`src/rtl/ex_mem_forward_pkg.sv`:
```
// Shared definitions for the EX/MEM pipeline register and its hazard/forwarding logic.
// Forward-select encodings, ctrl_EX bit positions and register-index helpers.
package ex_mem_forward_pkg;

   localparam int DATA_W = 32;
   localparam int REG_W  = 5;
   localparam int CTRL_W = 5;

   localparam logic [1:0] FWD_REG = 2'b00;
   localparam logic [1:0] FWD_WB  = 2'b01;
   localparam logic [1:0] FWD_MEM = 2'b10;

   localparam int CTRL_REGWRITE = 4;
   localparam int CTRL_MEMREAD  = 3;
   localparam int CTRL_MEMWRITE = 2;
   localparam int CTRL_MEMTOREG = 1;
   localparam int CTRL_BRANCH   = 0;

   // Field order matches the CTRL_* indices above (MSB first).
   typedef struct packed {
      logic regWrite;
      logic memRead;
      logic memWrite;
      logic memToReg;
      logic branch;
   } ctrl_t;

   typedef logic [REG_W-1:0] regIdx_t;

   // Register 0 is hardwired, so it can never be a real dependency.
   function automatic logic regHit(input regIdx_t dst, input regIdx_t src, input logic en);
      return en && (dst != '0) && (dst == src);
   endfunction

endpackage

```
`src/rtl/ex_mem_forward_hazard_compare.sv`:
```
// Per-source-register dependency check: next forward select and stall request.
// HAZARD_FORWARD_EN selects forwarding; otherwise every dependency stalls.
module hazard_compare
   import ex_mem_forward_pkg::*;
(
   input  logic [REG_W-1:0] src,
   input  logic [REG_W-1:0] rdEx,
   input  logic             regWriteEx,
   input  logic             memReadEx,
   input  logic [REG_W-1:0] rdMem,
   input  logic             regWriteMem,
   output logic [1:0]       fwdNext,
   output logic             stallHit
);

   logic exHit;
   logic memHit;

   assign exHit  = regHit(rdEx, src, regWriteEx);
   assign memHit = regHit(rdMem, src, regWriteMem);

`ifdef HAZARD_FORWARD_EN
   // The younger producer (currently in EX) wins over the one in MEM.
   always_comb begin
      fwdNext = FWD_REG;
      if (exHit) begin
         fwdNext = FWD_MEM;
      end else if (memHit) begin
         fwdNext = FWD_WB;
      end
   end

   assign stallHit = regHit(rdEx, src, memReadEx);
`else
   logic unusedMemRead;

   assign unusedMemRead = memReadEx;
   assign fwdNext       = FWD_REG;
   assign stallHit      = exHit | memHit;
`endif

endmodule

```
`src/rtl/ex_mem_forward.sv`:
```
// EX/MEM and MEM/WB pipeline registers with branch resolution, write-back mux and
// registered forward selects. Optional macro: HAZARD_FORWARD_EN.
module ex_mem_forward
   import ex_mem_forward_pkg::*;
(
   input  logic        clock,
   input  logic        reset_n,
   input  logic        valid_EX,
   input  logic [4:0]  RD,
   input  logic [31:0] saidaULA,
   input  logic [31:0] dado2ALU_out,
   input  logic [31:0] saidaSomador,
   input  logic        zeroEx,
   input  logic [4:0]  ctrl_EX,
   input  logic [4:0]  rs_ID,
   input  logic [4:0]  rt_ID,
   input  logic [31:0] dadoMem,
   output logic [31:0] resultadoALU_MEM,
   output logic [31:0] dado2_MEM,
   output logic        memRead_MEM,
   output logic        memWrite_MEM,
   output logic        pcSrc,
   output logic [31:0] destino,
   output logic [31:0] resultadoMux_WB,
   output logic [4:0]  RD_WB,
   output logic        regWrite_WB,
   output logic [1:0]  saidaAfw,
   output logic [1:0]  saidaBfw,
   output logic        stall
);

   ctrl_t              ctrlIn;
   ctrl_t              ctrlMem;
   logic [REG_W-1:0]   rdMem;
   logic               zeroMem;
   logic               flush;
   logic               regWriteEx;
   logic               memReadEx;

   logic               memToRegWb;
   logic [DATA_W-1:0]  aluWb;
   logic [DATA_W-1:0]  dadoMemWb;

   logic [1:0]         fwdNextA;
   logic [1:0]         fwdNextB;
   logic               stallA;
   logic               stallB;

   assign ctrlIn     = ctrl_t'(ctrl_EX);
   assign flush      = ~valid_EX | pcSrc;
   assign regWriteEx = valid_EX & ctrlIn.regWrite;
   assign memReadEx  = valid_EX & ctrlIn.memRead;

   // ---- EX -> MEM boundary
   always_ff @(posedge clock) begin
      if (!reset_n) begin
         resultadoALU_MEM <= '0;
         dado2_MEM        <= '0;
         destino          <= '0;
         zeroMem          <= 1'b0;
         rdMem            <= '0;
         ctrlMem          <= '0;
      end else begin
         resultadoALU_MEM <= saidaULA;
         dado2_MEM        <= dado2ALU_out;
         destino          <= saidaSomador;
         zeroMem          <= zeroEx;
         rdMem            <= RD;
         ctrlMem          <= flush ? ctrl_t'('0) : ctrlIn;
      end
   end

   assign memRead_MEM  = ctrlMem.memRead;
   assign memWrite_MEM = ctrlMem.memWrite;
   assign pcSrc        = ctrlMem.branch & zeroMem;

   // ---- MEM -> WB boundary
   always_ff @(posedge clock) begin
      if (!reset_n) begin
         RD_WB       <= '0;
         regWrite_WB <= 1'b0;
         memToRegWb  <= 1'b0;
         aluWb       <= '0;
         dadoMemWb   <= '0;
      end else begin
         RD_WB       <= rdMem;
         regWrite_WB <= ctrlMem.regWrite;
         memToRegWb  <= ctrlMem.memToReg;
         aluWb       <= resultadoALU_MEM;
         dadoMemWb   <= dadoMem;
      end
   end

   assign resultadoMux_WB = memToRegWb ? dadoMemWb : aluWb;

   hazard_compare uCmpA (
      .src         (rs_ID),
      .rdEx        (RD),
      .regWriteEx  (regWriteEx),
      .memReadEx   (memReadEx),
      .rdMem       (rdMem),
      .regWriteMem (ctrlMem.regWrite),
      .fwdNext     (fwdNextA),
      .stallHit    (stallA)
   );

   hazard_compare uCmpB (
      .src         (rt_ID),
      .rdEx        (RD),
      .regWriteEx  (regWriteEx),
      .memReadEx   (memReadEx),
      .rdMem       (rdMem),
      .regWriteMem (ctrlMem.regWrite),
      .fwdNext     (fwdNextB),
      .stallHit    (stallB)
   );

   // ---- ID -> EX boundary (forward selects for the instruction entering EX)
   always_ff @(posedge clock) begin
      if (!reset_n) begin
         saidaAfw <= FWD_REG;
         saidaBfw <= FWD_REG;
      end else begin
         saidaAfw <= fwdNextA;
         saidaBfw <= fwdNextB;
      end
   end

   assign stall = reset_n & (stallA | stallB);

endmodule

```
`config.mk`:
```
export PLATFORM = ihp-sg13g2
export DESIGN_NAME = ex_mem_forward
export DESIGN_NICKNAME = d
export VERILOG_FILES = /design/src/rtl/ex_mem_forward_pkg.sv /design/src/rtl/ex_mem_forward_hazard_compare.sv /design/src/rtl/ex_mem_forward.sv
export SDC_FILE = /design/constraint.sdc
export NUM_CORES = 1
export LEC_CHECK = 0
export ABC_AREA = 1
export BUFFER_PORTS_ARGS = -buffer_cell sg13g2_buf_2
export CELL_PAD_IN_SITES_DETAIL_PLACEMENT = 1
export CELL_PAD_IN_SITES_GLOBAL_PLACEMENT = 1
export CORE_ASPECT_RATIO = 0.5
export CORE_MARGIN = 20
export CORE_UTILIZATION = 40
export DETAILED_ROUTE_END_ITERATION = 12
export PLACE_DENSITY_LB_ADDON = 0.1
export REMOVE_ABC_BUFFERS = 1
export SLEW_MARGIN = 40
export SYNTH_ARGS = -nofsm -noshare
export SYNTH_HDL_FRONTEND = slang
export SYNTH_HIERARCHICAL = 1
export SYNTH_SLANG_ARGS = --single-unit
```
`constraint.sdc`:
```
create_clock -name clock -period 1.5 [get_ports clock]
set_input_delay 0.15 -clock clock [delete_from_list [all_inputs] [get_ports clock]]
set_output_delay 0.15 -clock clock [all_outputs]
set_load 0.03 [all_outputs]
```
==> results of run 1 <==
-- worst paths after layout --
path,from,end,cells past startpoint
worst min-delay path,reset_n,regWrite_WB$_SDFF_PN0_,4
worst max register to register,ctrlMem[0]$_SDFF_PP0_,ctrlMem[1]$_SDFF_PP0_,4
worst max-delay path,ctrl_EX[4],stall,13
worst min register to register,resultadoALU_MEM[0]$_SDFF_PN0_,aluWb[0]$_SDFF_PN0_,2
-- final cells by class --
cell class                 instances  share of cell area [%]
timing repair buffer             485                    25.8
tie                              186                    6.46
inverter                         224                    5.84
sequential                       182                    42.6
multi-input combinational        309                    11.8
clock inverter                    10                   0.260
clock buffer                      49                    7.19
-- state kept, by name, indices dropped and copies added, names as in the netlist --
name and cells:
RD_WB 5, destino 32, memWrite_MEM 1, dado2_MEM 32, dadoMemWb 32, regWrite_WB 1, resultadoALU_MEM 32, saidaBfw 2
rdMem 5, ctrlMem 3, saidaAfw 2, memRead_MEM 1, memToRegWb 1, aluWb 32, zeroMem 1
-- stage by stage --
stage	hold slack, ps	worst slack (ps)	cell area, µm²	power, mW
final	120	118	20900	12.6
after global routing	131	3.79	20900	13.0
after CTS	118	44.8	20900	12.7
after detailed placement	257	427	17000	7.67
after global placement	254	443	17000	7.65
after floorplan	229	233	13900	7.25
-- power breakdown --
| part | switching [mW] | internal, mW |
|---|---|---|
| clock | 1.57 | 3.18 |
| combinational | 0.543 | 0.491 |
| sequential | 0.0524 | 6.80 |
-- metal layers --
| layer | wire length (µm) | GRT usage [%] |
|---|---|---|
| Metal2 | 24700 | 29.9 |
| Metal4 | 977 | 0.165 |
| Metal3 | 8960 | 9.14 |
| Metal5 | 39 | 0 |
-- repair_timing --
item	CTS	global route
resized for setup	0	5
endpoints found under the setup margin	0	7
endpoints found under the hold margin	139	0
hold buffers	144	0
-- worst max-delay path, stage by stage --
cell and delay [ps]:
dlygate4sd3_1 340, buf_2 80, nand2_1 70, inv_2 40
inv_1 40, a21oi_2 50, nand2_1 50, nor2_1 70
nand3_1 80, nand2_1 50, nor2_1 40, nor2b_1 50
buf_2 120
==> results.md, run 1 <==
- Core Footprint: 32,000 µm²
- Syn avg cell area: roughly 18 µm²
- Antenna Cells: 0
- CTS H-Tree Depth: 5
- Full die area: 50,100 µm²
- Required time worst endpoint: roughly 1400 ps
- HPWL after DPL: about 24,000 µm
- Gpl congestion: 0.521
- IO Port Bufs: 293
- Die H: between 150 and 200 µm
- Fin. max-slew vios: 0
- Non-Filler Instances: 1,445
- Wirelength per Cell: around 24 µm
- Tap cells: 0
- Sequential cell area: around 8900 µm²
- Crit. End Element: output port
- Global-route usage over all layers: a little under a tenth
- Max-capacitance violation count: 0
- Synth warn: 5
- Via Count: 6,147
- Post-CTS setup buffer count: 0
- Final nets: 1,589
- Most common cell after layout, fill and taps aside: buf_2
- Slew HR: between 90 and 100%
- Routed wire length: ~35,000 µm
- Failing checks: fanout limit
- R2R Setup Slk: between 500 and 600 ps
- Outcome: finished with violations
- Power per cell area: slightly above 600 nW/µm²
- First-pass GRT wire length: roughly 52,000 µm
- Setup tns final: 0 ps
- Clock buffer depth: 3
- Multi-input gate area: 2460 µm²
- Final setup viols: 0
- Vias in the first global route: 6,527
- Dpl cells: about 1.2k
- CP startpoint kind: input pin
- Finished Core Util: approximately two thirds
- Worst EP arrival: 1230 ps
- Antenna violations before repair: 0
- 1st-iter DRT viols: between 300 and 400
- Fmax: 723 MHz
- Most frequent cells in the layout: 299 x buf_2, 233 x inv_1, 229 x nand2_1
- IO Count: about 290
- Worst Skew: 5.03 ps
- Pre-antenna DRT Iters: 4
- Clock transition at path regs: about 30 ps
- Final Hold Fails: 0
- Synthesized instance count: roughly 750
- Drt via density: approximately 4.3
- FILL cells: between 2k and 2.5k
- Root buffer cell: buf_8
- P&R area growth vs syn: 58.2%
- Final Cycle Share: between 90 and 100%
- Skew-Pair Late Insertion Delay: about 370 ps
- Leakage: 703 nW
- Syn Std Cell Area: roughly 13,000 µm²
- Clock sinks: roughly 180
- Unrepaired setup endpoints after global routing: false
- Routed Antenna Nets: 0
- Slew @ Worst Pin: 174 ps
- Num CTS Buffers: 49
- Post-route DRC: 0
- Largest net degree at the start of global routing: 17
- Pins over their fanout limit: 1
- Die extent in x: between 200 and 300 µm
- CTS tree: built
- Initial Util: 41.3%
- Global route overflow: 0
- Share of post-route cells with drive strength above 1: between 20% and 30%
- Tmin final: ~1400 ps
- Peak VDD IR: between 10 and 15 mV
- Num rows: 33
- Critical path type: input pin to output port
- Hold Path Class: input pin to flip-flop
- Maximum net fanout on the critical path: 2
No activity file was read; power rests on OpenSTA's default activity.
==> run 2: changes to the inputs <==
--- a/config.mk
+++ b/config.mk
@@ -9,9 +9,9 @@
 export BUFFER_PORTS_ARGS = -buffer_cell sg13g2_buf_2
 export CELL_PAD_IN_SITES_DETAIL_PLACEMENT = 1
 export CELL_PAD_IN_SITES_GLOBAL_PLACEMENT = 1
-export CORE_ASPECT_RATIO = 0.5
+export CORE_ASPECT_RATIO = 1.4
 export CORE_MARGIN = 20
-export CORE_UTILIZATION = 40
+export CORE_UTILIZATION = 42
 export DETAILED_ROUTE_END_ITERATION = 12
 export PLACE_DENSITY_LB_ADDON = 0.1
 export REMOVE_ABC_BUFFERS = 1
==> run 2 against run 1 <==
Net effect: the flow still finishes with violations (fanout limit); sequential power about the same; combinational power increased by 5%; global-route usage up 2.3 points; utilization grew 3.0 points; worst setup slack got worse by 33 ps; design area fell by 0.15%; die area is 5.2% lower; highest routed layer unchanged.
==> results.md, run 2 (synthesis results as in run 1) <==
- Global-route usage over all layers: between 10% and 20%
- Finished Core Util: between 60% and 70%
- Vias in the first global route: 7,073
- Routed wire length: between 40,000 and 50,000 µm
- Crit-path cells: dlygate4sd3_1, buf_2, nand2_1, inv_1, inv_1, a21oi_1, nand2_1, nor2_1, nand3_1, nand2_1, nor2_1, nor2b_1, buf_2
- Final setup viols: 0
- Pins over their fanout limit: 1
- CP startpoint kind: input pin
- Share of post-route cells with drive strength above 1: about a quarter
- Post-route DRC: 0
- Leakage: around 600 nW
- Maximum net fanout on the critical path: 2
- Tmin final: ~1400 ps
- Full die area: approximately 47,000 µm²
- Fmax: 706 MHz
- Hold WS: approximately 21 ps
- Routed Antenna Nets: 0
- Clock transition at path regs: 30 ps
- First-pass GRT wire length: 58,100 µm
- Slew @ Worst Pin: approximately 200 ps
- Root buffer cell: buf_8
- P&R area growth vs syn: 57.9%
- IO Port Bufs: 293
- Skew-Pair Late Insertion Delay: 370 ps
- Final Hold Fails: 0
- Final Cycle Share: between 90% and 100%
- Drt via density: ~4.6
- Hold Path Class: input pin to flip-flop
- Antenna violations before repair: 0
- Most common cell after layout, fill and taps aside: buf_2
- Peak VDD IR: slightly below 10 mV
- Via Count: 6,583
- Final nets: 1,586
- FILL cells: 1,985
- Gpl congestion: roughly 0.60
- Largest stage delay, worst path: ~340 ps
- CTS H-Tree Depth: 5
- Worst Skew: 4.70 ps
- Pre-antenna DRT Iters: 4
- Sequential cell area: slightly below 9000 µm²
- Num CTS Buffers: 49
- Die H: approximately 250 µm
- IO Count: around 290
- Initial Util: between 40% and 50%
- Fin. max-slew vios: 0
- Required time worst endpoint: between 1000 and 1500 ps
- Max-capacitance violation count: 0
- CTS tree: built
- Core Footprint: 30,600 µm²
- Antenna Cells: 0
- CP most frequent cell: nand2_1
- Slew HR: 92.0%
- Failing checks: fanout limit
- Wirelength per Cell: 28.2 µm
- Global route overflow: 0
- Unrepaired setup endpoints after global routing: false
- Clock sinks: 182
- Tap cells: 0
- Die extent in x: between 150 and 200 µm
- Power per cell area: between 600 and 700 nW/µm²
- Num rows: 54
- HPWL after DPL: 24,500 µm
- Largest net degree at the start of global routing: 17
- Worst EP arrival: between 1000 and 1500 ps
- Critical path type: input pin to output port
- Slowest library cell on the worst path: dlygate4sd3_1
- Outcome: finished with violations
- Setup tns final: 0 ps
- 1st-iter DRT viols: around 330
- Crit. End Element: output port
- Most frequent cells in the layout: 303 x buf_2, 234 x inv_1, 228 x nand2_1
- Multi-input gate area: 2470 µm²
- Clock buffer depth: 3
-- run 2: worst paths after layout --
kind	from	end	slack, ps	cells past startpoint
worst max-delay path	ctrl_EX[4]	stall	80	13
worst min-delay path	valid_EX	ctrlMem[1]$_SDFF_PP0_	20	3
worst max register to register	zeroMem$_SDFF_PN0_	ctrlMem[0]$_SDFF_PP0_	610	4
worst min register to register	resultadoALU_MEM[15]$_SDFF_PN0_	aluWb[15]$_SDFF_PN0_	260	2
-- run 2: power by group --
part           internal [mW]  switching [mW]
sequential              6.80          0.0614
clock                   3.19            1.63
combinational          0.490           0.588
total                   10.5            2.28
-- run 2: final cells by class --
cell class | count | area share [%]
tie cells | 186 | 6.47
clock inverters | 10 | 0.261
multi-input cells | 309 | 11.8
clock buffers | 49 | 7.20
inverters | 224 | 5.84
repair buffers | 482 | 25.7
flip-flops and latches | 182 | 42.7
-- run 2: what timing repair did --
action                                 CTS  global route
setup endpoints to repair               10            21
endpoints found under the hold margin  139             0
resized for setup                        1            10
setup buffers                            0             0
hold buffers                           143             0
gates cloned                             0             0
-- run 2: worst max-delay path: cells and delay by family --
family,cells,cell delay (ps)
simple gates,7,440
buf+inv,5,600
compound gates,1,60
-- run 2: routing by layer --
metal   wire, µm  global-route usage [%]  vias to the layer above
Metal1         -                       -                     3424
Metal2     24600                    32.7                     3028
Metal3     14500                    14.6                      129
Metal5         2                       0                        -
Metal4      1480                   0.709                        2
-- run 2: metrics by stage --
step / power, mW / instance area [µm²] / std cells / worst slack, ps
2_1_floorplan: 7.25 / 13900 / 901 / 233
3_3_place_gp: 7.65 / 17000 / 1240 / 394
3_5_place_dp: 7.67 / 17000 / 1240 / 368
4_1_cts: 12.6 / 20900 / 1442 / 14.9
5_1_grt: 13.1 / 20900 / 1442 / 2.26
6_report: 12.8 / 20900 / 1442 / 84.4
==> run 3: changes to the inputs <==
--- a/config.mk
+++ b/config.mk
@@ -13,7 +13,7 @@
 export CORE_MARGIN = 20
 export CORE_UTILIZATION = 42
 export DETAILED_ROUTE_END_ITERATION = 12
-export PLACE_DENSITY_LB_ADDON = 0.1
+export PLACE_DENSITY = 0.88
 export REMOVE_ABC_BUFFERS = 1
 export SLEW_MARGIN = 40
 export SYNTH_ARGS = -nofsm -noshare
==> run 3 against run 2 <==
Net effect: the run still ends with fanout limit unresolved; cell count about the same; utilization increased by 0.14 points; combinational power about the same; fmax about the same; worst setup slack improved by 0.54 ps; critical path depth decreased by 8; total power increased by 0.61%; critical endpoint is now resultadoMux_WB[27].
==> results.md, run 3 (synthesis results as in run 1) <==
- Outcome: finished with violations
- Failing checks: fanout limit
- Most frequent cells in the layout: 297 x buf_2, 233 x inv_1, 227 x nand2_1
- Tmin final: roughly 1400 ps
- Core Footprint: between 30,000 and 40,000 µm²
- Pre-antenna DRT Iters: 5
- Antenna violations before repair: 0
- Die extent in x: roughly 190 µm
- Hold Path Class: input pin to flip-flop
- Critical path type: flip-flop to output port
- Area after DPL: 17,000 µm²
- Max-capacitance violation count: 0
- P&R area growth vs syn: 58.3%
- Fmax: 707 MHz
- Maximum net fanout on the critical path: 8
- Full die area: around 47,000 µm²
- IO Count: approximately 290
- Die H: around 250 µm
- Final Hold Fails: 0
- Worst Skew: 4.90 ps
- CP startpoint kind: flip-flop
- Largest net degree at the start of global routing: 17
- Clock sinks: about 180
- Final Cycle Share: a little over nine tenths
- First-pass GRT wire length: 65,000 µm
- CTS tree: built
- Global-route usage over all layers: 12.8%
- CTS H-Tree Depth: 5
- Hold WS: around 37 ps
- Leakage: 606 nW
- Root buffer cell: buf_8
- Crit-path cells: buf_4, buf_2, nand2_1, o21ai_1, buf_2
- Global route overflow: 0
- Largest stage delay, worst path: 270 ps
- Post-route DRC: 0
- Initial Util: 43.2%
- Clock buffer depth: 3
- Required time worst endpoint: ~1400 ps
- Wirelength per Cell: 31.7 µm
- Gpl congestion: 0.583
- CP most frequent cell: buf_2
- Slowest library cell on the worst path: dfrbpq_2
- Final nets: approximately 1.6k
- Slew @ Worst Pin: 184 ps
- Non-Filler Instances: between 1k and 1.5k
- 1st-iter DRT viols: 460
- Peak VDD IR: 9.34 mV
- Dpl cells: ~1.2k
- Routed wire length: about 46,000 µm
- Pins over their fanout limit: 1
- Power per cell area: 613 nW/µm²
- Fin. max-slew vios: 0
- Num CTS Buffers: 49
- Most common cell after layout, fill and taps aside: buf_2
- HPWL after DPL: between 20,000 and 30,000 µm
- Num rows: between 50 and 60
- Vias in the first global route: ~7.4k
- IO Port Bufs: a little under 300
- Drt via density: between 4 and 5
- Routed Antenna Nets: 0
- Skew-Pair Late Insertion Delay: between 300 and 400 ps
- Crit. End Element: output port
- Slew HR: between 90% and 100%
- Via Count: 7,169
- Final setup viols: 0
- Clock transition at path regs: roughly 30 ps
- Tap cells: 0
- Final instance area: roughly 21,000 µm²
- Share of post-route cells with drive strength above 1: 25.4%
- Worst EP arrival: approximately 1300 ps
- Antenna Cells: 0
-- run 3: changes by cell type in the layout (fill, tap and decap cells not counted), sizes merged --
cell         before  now
dlygate4sd2       0    1
buf             388  386
-- run 3: cell type report --
cell class,count,area (µm²)
clock buffer,49,1500
multi-input combinational,309,2480
sequential,182,8930
fill,1975,9650
inverter,224,1220
clock inverter,10,54.4
timing repair buffer,481,5390
tie,186,1350
-- run 3: repair_timing --
action / CTS / global route
hold buffers: 144 / 0
endpoints found under the setup margin: 6 / 11
pin swaps: 0 / 8
endpoints found under the hold margin: 139 / 0
setup buffers: 0 / 3
gates resized for setup: 2 / 19
-- run 3: worst paths after layout --
| path | start | to | slack, ps | cells after the start |
|---|---|---|---|---|
| max | memToRegWb$_SDFF_PN0_ | resultadoMux_WB[27] | 80 | 5 |
| min | reset_n | dado2_MEM[18]$_SDFF_PN0_ | 40 | 3 |
| max reg2reg | zeroMem$_SDFF_PN0_ | ctrlMem[1]$_SDFF_PP0_ | 550 | 4 |
| min reg2reg | resultadoALU_MEM[29]$_SDFF_PN0_ | aluWb[29]$_SDFF_PN0_ | 270 | 2 |
-- run 3: critical path: cells and delay by family, from the launching register on --
kind	cells	cell delay (ps)
buffers and inverters	3	450
flip-flops	1	270
AO/OA/AOI/OAI	1	80
AND/OR/NAND/NOR	1	90
-- run 3: through the flow --
stage | power, mW | utilization, % | TNS, ps | worst slack, ps
after CTS | 12.6 | 68.3 | 0 | 70.1
after global routing | 13.2 | 68.4 | -1.87 | -1.87
after global placement | 7.65 | 55.5 | 0 | 388
after detailed placement | 7.68 | 55.5 | 0 | 341
after floorplan | 7.25 | - | 0 | 233
final | 12.8 | 68.4 | 0 | 84.9
-- run 3: power by group --
group / switching (mW) / internal (mW) / total [mW]
logic: 0.619 / 0.492 / 1.11
clock network: 1.66 / 3.19 / 4.85
registers: 0.0677 / 6.80 / 6.87
-- run 3: layer usage --
layer,vias up,routed length [µm],GRT usage (%)
Metal1,3425,-,-
Metal2,3486,27800,38.2
Metal3,256,15200,14.7
Metal4,2,2740,1.46
Metal5,-,5,0
